$ cat src/rtl/wave_pkg.sv
// Shared types and constants for the waveform capture path.
package wave_pkg;

    typedef enum logic [1:0] {
        WC_ARMED  = 2'd0,
        WC_ACTIVE = 2'd1,
        WC_WAIT   = 2'd2
    } wc_state_e;

    localparam int NUM_SAMPLES = 256;
    localparam int RAM_ADDR_W  = 9;
    localparam int SAMPLE_W    = 16;
    localparam int DISP_W      = 8;

    // Signed sample to offset-binary display byte (top 8 bits, sign flipped).
    function automatic logic [DISP_W-1:0] to_offset_binary(input logic [SAMPLE_W-1:0] s);
        return {~s[SAMPLE_W-1], s[SAMPLE_W-2:SAMPLE_W-DISP_W]};
    endfunction

endpackage

$ cat src/rtl/zero_cross_detect.sv
// Positive zero-crossing detector: remembers the sign of the last accepted
// sample and pulses when a negative sample is followed by a non-negative one.
module zero_cross_detect (
    input  logic clk,
    input  logic rst,
    input  logic strobe_i,
    input  logic sign_i,
    output logic cross_o
);

    // Only the sign of the previous sample matters for the crossing test.
    logic prev_neg_q;

    always_ff @(posedge clk or posedge rst) begin
        if (rst) begin
            prev_neg_q <= 1'b0;
        end else if (strobe_i) begin
            prev_neg_q <= sign_i;
        end
    end

    assign cross_o = strobe_i & prev_neg_q & ~sign_i;

endmodule

$ cat src/rtl/wave_capture_ctrl.sv
// Ping-pong capture sequencer: arms on a positive zero crossing, writes 256
// decimated display samples into the idle RAM half, flips halves on vblank.
module wave_capture_ctrl
    import wave_pkg::*;
#(
    parameter int DECIM   = 2,
    parameter int TIMEOUT = 1024
) (
    input  logic                  clk,
    input  logic                  reset,
    input  logic                  new_sample_ready,
    input  logic [SAMPLE_W-1:0]   new_sample_in,
    input  logic                  wave_display_idle,
    output logic [RAM_ADDR_W-1:0] write_address,
    output logic                  write_enable,
    output logic [DISP_W-1:0]     write_sample,
    output logic                  read_index,
    output logic [1:0]            capture_state
);

    localparam logic [15:0] DECIM_FIRST = (DECIM == 1) ? 16'd0 : 16'd1;
    localparam logic [15:0] DECIM_LAST  = 16'(DECIM - 1);
    localparam logic [7:0]  INDEX_LAST  = 8'(NUM_SAMPLES - 1);

    wc_state_e         state_q;
    logic              read_index_q;
    logic              we_q;
    logic [RAM_ADDR_W-1:0] addr_q;
    logic [DISP_W-1:0] sample_q;
    logic [7:0]        index_q;
    logic [15:0]       decim_q;
    logic [31:0]       timeout_q;

    logic crossing;
    logic timed_out;
    logic trigger;
    logic unused_low_bits;

    zero_cross_detect u_zcd (
        .clk      (clk),
        .rst      (reset),
        .strobe_i (new_sample_ready),
        .sign_i   (new_sample_in[SAMPLE_W-1]),
        .cross_o  (crossing)
    );

    assign timed_out       = (TIMEOUT != 0) && (timeout_q == 32'(TIMEOUT - 1));
    assign trigger         = crossing || (new_sample_ready && timed_out);
    assign unused_low_bits = ^new_sample_in[SAMPLE_W-DISP_W-1:0];

    always_ff @(posedge clk or posedge reset) begin
        if (reset) begin
            state_q      <= WC_ARMED;
            read_index_q <= 1'b0;
            we_q         <= 1'b0;
            addr_q       <= '0;
            sample_q     <= '0;
            index_q      <= '0;
            decim_q      <= '0;
            timeout_q    <= '0;
        end else begin
            we_q <= 1'b0;
            case (state_q)
                WC_ARMED: begin
                    if (trigger) begin
                        state_q   <= WC_ACTIVE;
                        we_q      <= 1'b1;
                        addr_q    <= {~read_index_q, index_q};
                        sample_q  <= to_offset_binary(new_sample_in);
                        index_q   <= index_q + 8'd1;
                        decim_q   <= DECIM_FIRST;
                        timeout_q <= '0;
                    end else if (new_sample_ready) begin
                        timeout_q <= timeout_q + 32'd1;
                    end
                end
                WC_ACTIVE: begin
                    if (new_sample_ready) begin
                        if (decim_q == '0) begin
                            we_q     <= 1'b1;
                            addr_q   <= {~read_index_q, index_q};
                            sample_q <= to_offset_binary(new_sample_in);
                            index_q  <= index_q + 8'd1;
                            if (index_q == INDEX_LAST) begin
                                state_q <= WC_WAIT;
                            end
                        end
                        decim_q <= (decim_q == DECIM_LAST) ? '0 : decim_q + 16'd1;
                    end
                end
                WC_WAIT: begin
                    // Hold the flip until the final write has left the RAM port.
                    if (wave_display_idle && !we_q) begin
                        read_index_q <= ~read_index_q;
                        state_q      <= WC_ARMED;
                    end
                end
                default: state_q <= WC_ARMED;
            endcase
        end
    end

    assign write_address = addr_q;
    assign write_enable  = we_q;
    assign write_sample  = sample_q;
    assign read_index    = read_index_q;
    assign capture_state = state_q;

endmodule
$ cat config.mk
export PLATFORM = ihp-sg13g2
export DESIGN_NAME = wave_capture_ctrl
export DESIGN_NICKNAME = d
export VERILOG_FILES = /design/src/rtl/wave_pkg.sv /design/src/rtl/zero_cross_detect.sv /design/src/rtl/wave_capture_ctrl.sv
export SDC_FILE = /design/constraint.sdc
export NUM_CORES = 1
export LEC_CHECK = 0
export BUFFER_PORTS_ARGS = -buffer_cell sg13g2_buf_2
export CAP_MARGIN = 5
export CORE_MARGIN = 30
export CORE_UTILIZATION = 35
export CTS_CLUSTER_DIAMETER = 120
export DETAILED_ROUTE_END_ITERATION = 7
export GPL_ROUTABILITY_DRIVEN = 0
export PLACE_DENSITY = 0.64
export RECOVER_POWER = 25
export SLEW_MARGIN = 20
export SYNTH_ARGS = -nofsm -noshare
export SYNTH_HDL_FRONTEND = slang
export SYNTH_HIERARCHICAL = 1
export SYNTH_SLANG_ARGS = --single-unit
$ cat constraint.sdc
create_clock -name clk -period 1.6 [get_ports clk]
set_clock_uncertainty 0.05 [all_clocks]
set_input_delay 0.08 -clock clk [delete_from_list [all_inputs] [get_ports clk]]
set_output_delay 0.08 -clock clk [all_outputs]
set_load 0.01 [all_outputs]
==> results of run 1 <==
[cells by family after synthesis]
group | synth area share, %
and+or+nand+nor | 24.46
DFF | 51.72
AOI/OAI and AO/OA | 8.397
buffers and inverters | 4.912
xor gates and xnor gates | 7.073
muxes | 3.438
[cells in the mapped netlist (all sizes together)]
cell    count  area [µm²]
a21oi      15       152.4
a22oi       4       43.39
nand3b      2       25.40
nand4      16       174.2
nand3      25       226.8
nor2       43       312.1
xor2       19       275.8
and2        8       72.58
inv        25       136.1
dfrbpq     78        3821
a221oi      2       29.03
mux2       14       254.0
or4         2       29.03
and3        6       76.20
or2         2       18.14
nand2b      6       54.43
o21ai      38       344.7
nor4       15       185.1
or3         8       101.6
and4        6       87.09
xnor2      17       246.8
nor3       19       172.4
buf        27       226.8
a21o        4       50.80
nand2      30       217.7
nor2b       6       54.43
[how the worst max path moves through the flow]
| stage | endpoint | start | depth (start not counted) | slack [ns] |
|---|---|---|---|---|
| after floorplan | decim_q[13]$_DFFE_PP0P_ | timeout_q[3]$_DFFE_PP0P_ | 7 | 0.11 |
| after global placement | decim_q[1]$_DFFE_PP0P_ | timeout_q[5]$_DFFE_PP0P_ | 7 | 0.06 |
| after detailed placement | decim_q[13]$_DFFE_PP0P_ | timeout_q[5]$_DFFE_PP0P_ | 6 | 0.05 |
| after CTS | index_q[5]$_DFFE_PP0P_ | timeout_q[11]$_DFFE_PP0P_ | 7 | 0.02 |
| after global routing | decim_q[4]$_DFFE_PP0P_ | timeout_q[11]$_DFFE_PP0P_ | 8 | -0.02 |
| final | index_q[5]$_DFFE_PP0P_ | timeout_q[11]$_DFFE_PP0P_ | 8 | 0.12 |
[timing repair]
action,4_1_cts,5_1_grt
resized for setup,0,4
hold buffers,9,0
endpoints found under the setup margin,0,50
setup buffers,0,2
hold endpoints to repair,10,0
[worst max-delay path, cell delays in order, from the launching register on]
cell      delay, ns
dfrbpq_1       0.21
nor4_1         0.17
nand4_1        0.11
buf_2          0.12
nor4_2         0.16
o21ai_1        0.11
buf_2          0.12
nor3_1         0.17
xnor2_1        0.14
[per-layer routing]
metal / routed length, µm / track usage, % / up-vias
Metal1: - / - / 1763
Metal2: 6514 / 10.01 / 1573
Metal3: 6203 / 7.373 / 70
Metal4: 396 / 0 / 0
Metal5: 0 / 0 / -
[cell usage in the layout, fill, tap and decap left out, drive strengths merged, types with 6 or more instances in the layout]
cell type,Yosys,layout
nand4,16,16
buf,27,110
nor2,43,43
dfrbpq,78,78
a21oi,15,15
nor4,15,15
and4,6,6
inv,25,27
nand2,30,30
dlygate4sd3,0,9
xnor2,17,17
nand3,25,25
and3,6,6
or3,8,8
xor2,19,19
nor2b,6,6
nor3,19,19
o21ai,38,38
and2,8,8
nand2b,6,6
mux2,14,14
[state kept, by name, summed over array words and instances, names as in the netlist]
signal / flops
decim_q: 16
write_address: 9
read_index: 1
index_q: 8
timeout_q: 32
capture_state: 2
write_sample: 8
u_zcd/prev_neg_q: 1
write_enable: 1
[power by group]
group	internal, mW	switching [mW]
clock	1.50	0.636
sequential	3.18	0.188
combinational	0.316	0.362
total	4.99	1.19
[area by class of cell]
type,count,area share (%)
Timing Repair Buffer,102,9.934
Multi-Input combinational cell,307,36.59
Clock inverter,2,0.1234
Clock buffer,17,8.494
Sequential cell,78,43.32
Inverter,25,1.543
==> flow_summary.toml, run 1 <==
[placement]
placed_cells = 501
dp.final_hpwl_mm = 9.970
place_area_um2 = 7916
io_buffers = 32
post-place-ws_ns = 0.04700

[worst_hold_path]
min_path_type = "in -> reg"
hold_path_end = "read_index$_DFFE_PP0P_"
hold_path_depth = 4
hp-start = "wave_display_idle"

[worst_setup_path]
worst-setup-path-type = "reg -> reg"
cp.required_ns = 1.70
r2r_end = "index_q[5]$_DFFE_PP0P_"
critPathMaxFanout = 7
end_kind = "flop"
regToRegStartpoint = "timeout_q[11]$_DFFE_PP0P_"
r2r_slack_ns = 0.12
ff2ff_path_depth = 8
arrival_ns = 1.59
startpoint_type = "flop"

[route]
routedWlPerCell_um = 24.70
viasPerCell = 6.414
vias = 3406
wl_mm = 13.11
drtIter0Drc = 145
drtPass1Iterations = 4
drc = 0
ant_nets = 0

[timing]
rsz0062_at_grt = "yes"
setup_viol = 0
fmax_ghz = 0.6750
period_share_pct = 92.59
drv_fanout = 1
finalSetupTns_ns = 0
max-slew-margin-rel_pct = 87.52
fin_hold_ws_ns = 0.03332
fin_crit_ns = 1.481
setup_ws_ns = 0.1186
worst_slew_pin_slew_ns = 0.3129
finalHoldViolations = 0
slew_violations = 0

[cells_and_area]
num-nets-final = 551
design_area_um2 = 8822
antenna_cells = 0
fillCellCount = 1273
final-instance-count-excl-fill = 531
multi_input_area_um2 = 3228
areaGrowthSynthToFinish_pct = 19.40
postLayoutCoreUtil_pct = 42.37
layout.area.seq_um2 = 3821
drive_gt1_share_pct = 8.663

[global_route]
antenna_found_initial = 0
track_usage_pct = 4.287
grt_pass1_wl_mm = 21.42
overflow = 0
grt_max_degree = 17
grt_pass1_vias = 3498

[yosys]
syn_inst = 437
synth_fp_nets = 457
syn_avg_cell_area_um2 = 16.91
seq_area_frac_synth_pct = 51.72
syn_area_um2 = 7388
synth.distinct_cells = 31
synth.yosys.warnings = 4
synth_seq_cells = 78

[die]
start_util_pct = 35.48
core-area_um2 = 20820
io_pins = 41
die-area_um2 = 42140
die_w_um = 205.3
fp.dieH_um = 205.3
placementRows = 38
taps = 0

[clock_tree]
clock_latency_ns = 0.30
cts.clk_slew.worst_paths_ns = 0.03
clock_path_buffers = 2
cts_num_sinks = 78
cts_tree = "done"
cts-root-buf = "buf_8"
cts_max_level = 4
cts_made_buffers = 17

[power]
ir_drop_mv = 11.40
powerDensity_nw_per_um2 = 700.7
total_power_mw = 6.181
p_leak_nw = 799.8

[flow_run]
cap_violations = 0

[outcome]
status = "finished, violations left"
violations = "max-fanout violations"
Note: power is estimated with default switching activity, not from simulation.
==> run 2, diff against run 1 <==
Clock period 1.6 ns to 1.2 ns, I/O delays scaled along.
==> flow_summary.toml, run 2 (same netlist as run 1, synthesis figures left out) <==
[outcome]
status = "finished, violations left"
violations = "max-fanout violations, negative setup slack"

[timing]
fmax_ghz = 0.6999
worst_slew_pin_slew_ns = 0.2381
finalSetupTns_ns = -11.39
finalHoldViolations = 0
setup_viol = 73
period_share_pct = 119.1
drv_fanout = 1
rsz0062_at_grt = "yes"
fin_crit_ns = 1.429
max-slew-margin-rel_pct = 90.51
slew_violations = 0
setup_ws_ns = -0.2288

[route]
drc = 0
viasPerCell = 5.772
drtPass1Iterations = 4
wl_metal4_um = 680
wl_metal2_mm = 8.128
wl_metal3_mm = 6.656
routedWlPerCell_um = 22.80
drtIter0Drc = 178
wl_mm = 15.48
ant_nets = 0
vias = 3919

[global_route]
grt_pass1_wl_mm = 24.51
antenna_found_initial = 0
track_usage_pct = 4.968
grt_max_degree = 17
overflow = 0
grt_pass1_vias = 3877

[placement]
placed_cells = 610
post-place-ws_ns = -0.3140
io_buffers = 32
dp.final_hpwl_mm = 11.22

[clock_tree]
cts_made_buffers = 17
clock_path_buffers = 2
cts.clk_slew.worst_paths_ns = 0.03
clock_latency_ns = 0.29
cts_tree = "done"
cts_max_level = 4
cts-root-buf = "buf_8"
cts_num_sinks = 78

[die]
die-area_um2 = 42140
die_w_um = 205.3
start_util_pct = 35.48
io_pins = 41
core-area_um2 = 20820
fp.dieH_um = 205.3
taps = 0
placementRows = 38

[cells_and_area]
largest-register = "timeout_q"
num-nets-final = 686
final-instance-count-excl-fill = 679
antenna_cells = 0
layout_commonest_cell = "buf_1"
drive_gt1_share_pct = 20.77
areaGrowthSynthToFinish_pct = 42.56
fillCellCount = 1192
layout_common_cells = "buf_1, dfrbpq_1, buf_2, o21ai_1, nor2_1"
largest_reg_flops = 32

[worst_setup_path]
cpMaxStageDelayCell = "and4_2"
worst-setup-path-type = "reg -> reg"
critPathMaxFanout = 7
regToRegStartpoint = "timeout_q[4]$_DFFE_PP0P_"
startpoint_type = "flop"
startpoint = "timeout_q[4]$_DFFE_PP0P_"
end_kind = "flop"
crit_top_cell = "o21ai_1"
cp_slowest_stage_delay_ns = 0.21
arrival_ns = 1.55
cp.required_ns = 1.32
worstPathCellList = "and4_2, nand3_1, nor4_2, buf_2, o21ai_1, buf_4, buf_1, o21ai_1, a21oi_1"

[power]
powerDensity_nw_per_um2 = 826.5
total_power_mw = 8.705
p_leak_nw = 716.6
ir_drop_mv = 27.11

[flow_run]
cap_violations = 0

[worst_hold_path]
min_path_type = "in -> reg"
hp-start = "new_sample_ready"
[run 2: cell types whose count changed in the layout (fill, tap and decap cells not counted), sizes merged]
| cell | before | now |
|---|---|---|
| buf | 110 | 257 |
| dlygate4sd3 | 9 | 10 |
[run 2: metal layers]
| metal | GRT usage (%) | share of wire [%] |
|---|---|---|
| Metal2 | 12.61 | 52 |
| Metal3 | 7.758 | 43 |
| Metal4 | 0 | 4.4 |
| Metal5 | 0 | 0.11 |
[run 2: through the flow]
step                      util, %  hold slack [ns]  instance area [µm²]
after detailed placement    42.84           0.2048                 8920
after global placement      42.84           0.2062                 8920
after floorplan                 -          0.09118                 7562
final                       50.58           0.1927                10530
after CTS                   49.63           0.1925                10330
after global routing        50.58           0.1864                10530
[run 2: worst max-delay path: cells and delay by family, from the launching register on]
family	cells	cell delay (ns)
flip-flops	1	0.19
AND/OR/NAND/NOR	3	0.53
AO/OA/AOI/OAI	3	0.25
buffers and inverters	3	0.30
[run 2: power by group]
part           internal, mW  total, mW  switching (mW)
logic                 0.599       1.23           0.629
clock network          2.12       3.02           0.906
registers              4.25       4.45           0.199
[run 2: worst paths after layout]
check	end	slack [ns]	cells after the start
max in group asynchronous	timeout_q[4]$_DFFE_PP0P_	0.24	5
worst min register to register	write_sample[7]$_DFFE_PP0P_	0.23	2
worst max register to register	decim_q[7]$_DFFE_PP0P_	-0.23	9
worst min-delay path	u_zcd/prev_neg_q$_DFFE_PP0P_	0.19	4
min in group asynchronous	u_zcd/prev_neg_q$_DFFE_PP0P_	0.29	3
worst max-delay path	decim_q[7]$_DFFE_PP0P_	-0.23	9
[run 2: area by class of cell]
cell class	count	area, µm²	area share, %
Clock buffer	30	843.7	8.010
Inverter	25	136.1	1.292
Sequential cell	78	3847	36.52
Multi-Input combinational cell	307	3420	32.47
Timing Repair Buffer	237	2275	21.60
Clock inverter	2	10.89	0.1034
[run 2: timing repair]
item,in CTS,in global routing
gates resized for setup,42,27
endpoints found under the hold margin,12,0
hold buffers,10,0
pin swaps,31,16
endpoints found under the setup margin,73,75
gates cloned,0,0
setup buffers,21,7
==> run 3, diff against run 2 <==
Settings changed: CTS_CLUSTER_SIZE from default to 6, MAX_ROUTING_LAYER from default to Metal4.
==> flow_summary.toml, run 3 (same netlist as run 1, synthesis figures left out) <==
[outcome]
status = "finished, violations left"
violations = "max-fanout violations, negative setup slack"

[cells_and_area]
final-instance-count-excl-fill = 678
postLayoutCoreUtil_pct = 50.55
areaGrowthSynthToFinish_pct = 42.46
largest_reg_flops = 32
antenna_cells = 0
layout_commonest_cell = "buf_1"
layout_common_cells = "buf_1, dfrbpq_1, buf_2, o21ai_1, nor2_1"
drive_gt1_share_pct = 20.80
fillCellCount = 1188
num-nets-final = 685
largest-register = "timeout_q"

[clock_tree]
cts_tree = "done"
cts_max_level = 4
cts_num_sinks = 78
clock_path_buffers = 2
cts_made_buffers = 17
cts.clk_slew.worst_paths_ns = 0.03
cts-root-buf = "buf_8"
clock_latency_ns = 0.30

[die]
start_util_pct = 35.48
die_w_um = 205.3
fp.dieH_um = 205.3
taps = 0
die-area_um2 = 42140
io_pins = 41
placementRows = 38
core-area_um2 = 20820

[placement]
io_buffers = 32
post-place-ws_ns = -0.3140
dp.final_hpwl_mm = 11.22
placed_cells = 610

[global_route]
track_usage_pct = 6.853
antenna_found_initial = 0
grt_max_degree = 17
overflow = 0
grt_pass1_wl_mm = 24.61
grt_pass1_vias = 3898

[timing]
setup_viol = 73
rsz0062_at_grt = "yes"
fin_hold_ws_ns = 0.1972
fin_crit_ns = 1.427
max-slew-margin-rel_pct = 90.57
setup_ws_ns = -0.2269
fmax_ghz = 0.7008
period_share_pct = 118.9
drv_fanout = 1
slew_violations = 0
worst_slew_pin_slew_ns = 0.2364
finalHoldViolations = 0

[flow_run]
cap_violations = 0

[worst_setup_path]
cp.required_ns = 1.32
startpoint_type = "flop"
arrival_ns = 1.55
critPathMaxFanout = 7
worst-setup-path-type = "reg -> reg"
end_kind = "flop"

[route]
drtIter0Drc = 166
ant_nets = 0
drc = 0
routedWlPerCell_um = 22.77
viasPerCell = 5.695
wl_mm = 15.44
vias = 3861
drtPass1Iterations = 4

[worst_hold_path]
min_path_type = "in -> reg"

[power]
total_power_mw = 8.708
powerDensity_nw_per_um2 = 827.4
p_leak_nw = 718.0
ir_drop_mv = 15.68
==> run 3: cell count changes in the layout (fill, tap and decap cells not counted) <==
| cell | previous run | this run |
|---|---|---|
| buf_1 | 174 | 173 |
==> run 3: stage by stage <==
step	setup TNS, ns	instance area (µm²)
finish	-11.46	10530
global route	-18.05	10530
CTS	-10.45	10330
detailed placement	-13.28	8920
global placement	-10.74	8920
floorplan	-6.322	7562
==> run 3: worst max-delay path: stages (launching register included) <==
cell and delay [ns]:
dfrbpq_2 0.19, and4_2 0.21, nand3_1 0.14, nor4_2 0.18, buf_2 0.13, o21ai_1 0.07
buf_4 0.10, buf_1 0.07, o21ai_1 0.10, a21oi_1 0.08
==> run 3: metal layers <==
metal	share of wire (%)	track usage [%]	wire length [µm]	vias to the layer above
Metal1	-	-	-	2050
Metal2	54	12.40	8343	1752
Metal3	43	7.872	6713	59
Metal4	2.5	0	383	0
Metal5	0	-	0	-
==> run 3: what timing repair did <==
| item | 4_1_cts | 5_1_grt |
|---|---|---|
| pin swaps | 31 | 13 |
| gates resized for setup | 42 | 26 |
| hold buffers | 10 | 0 |
| endpoints found under the setup margin | 73 | 75 |
| setup buffers | 21 | 6 |
| endpoints found under the hold margin | 12 | 0 |
==> run 3: area by class of cell <==
type / instances / area, µm² / share of cell area, %
multi-input combinational: 307 / 3420 / 32.49
sequential: 78 / 3847 / 36.55
inverter: 25 / 136.1 / 1.293
clock buffer: 30 / 843.7 / 8.016
timing repair buffer: 236 / 2268 / 21.55
clock inverter: 2 / 10.89 / 0.1034
==> run 3: worst paths after layout <==
path                                                   from                            to  slack [ns]  cells past startpoint
worst max-delay path               timeout_q[4]$_DFFE_PP0P_        decim_q[7]$_DFFE_PP0P_       -0.23                      9
worst min-delay path                       new_sample_ready  u_zcd/prev_neg_q$_DFFE_PP0P_        0.20                      4
worst max register to register     timeout_q[4]$_DFFE_PP0P_        decim_q[7]$_DFFE_PP0P_       -0.23                      9
worst min register to register  write_sample[7]$_DFFE_PP0P_   write_sample[7]$_DFFE_PP0P_        0.23                      2
max in group asynchronous                             reset      timeout_q[4]$_DFFE_PP0P_        0.24                      5
min in group asynchronous                             reset  u_zcd/prev_neg_q$_DFFE_PP0P_        0.29                      3
==> run 3: report_power, final <==
| part | internal, mW | total [mW] | switching, mW |
|---|---|---|---|
| Sequential | 4.25 | 4.45 | 0.200 |
| Clock | 2.12 | 3.02 | 0.905 |
| Combinational | 0.602 | 1.23 | 0.629 |
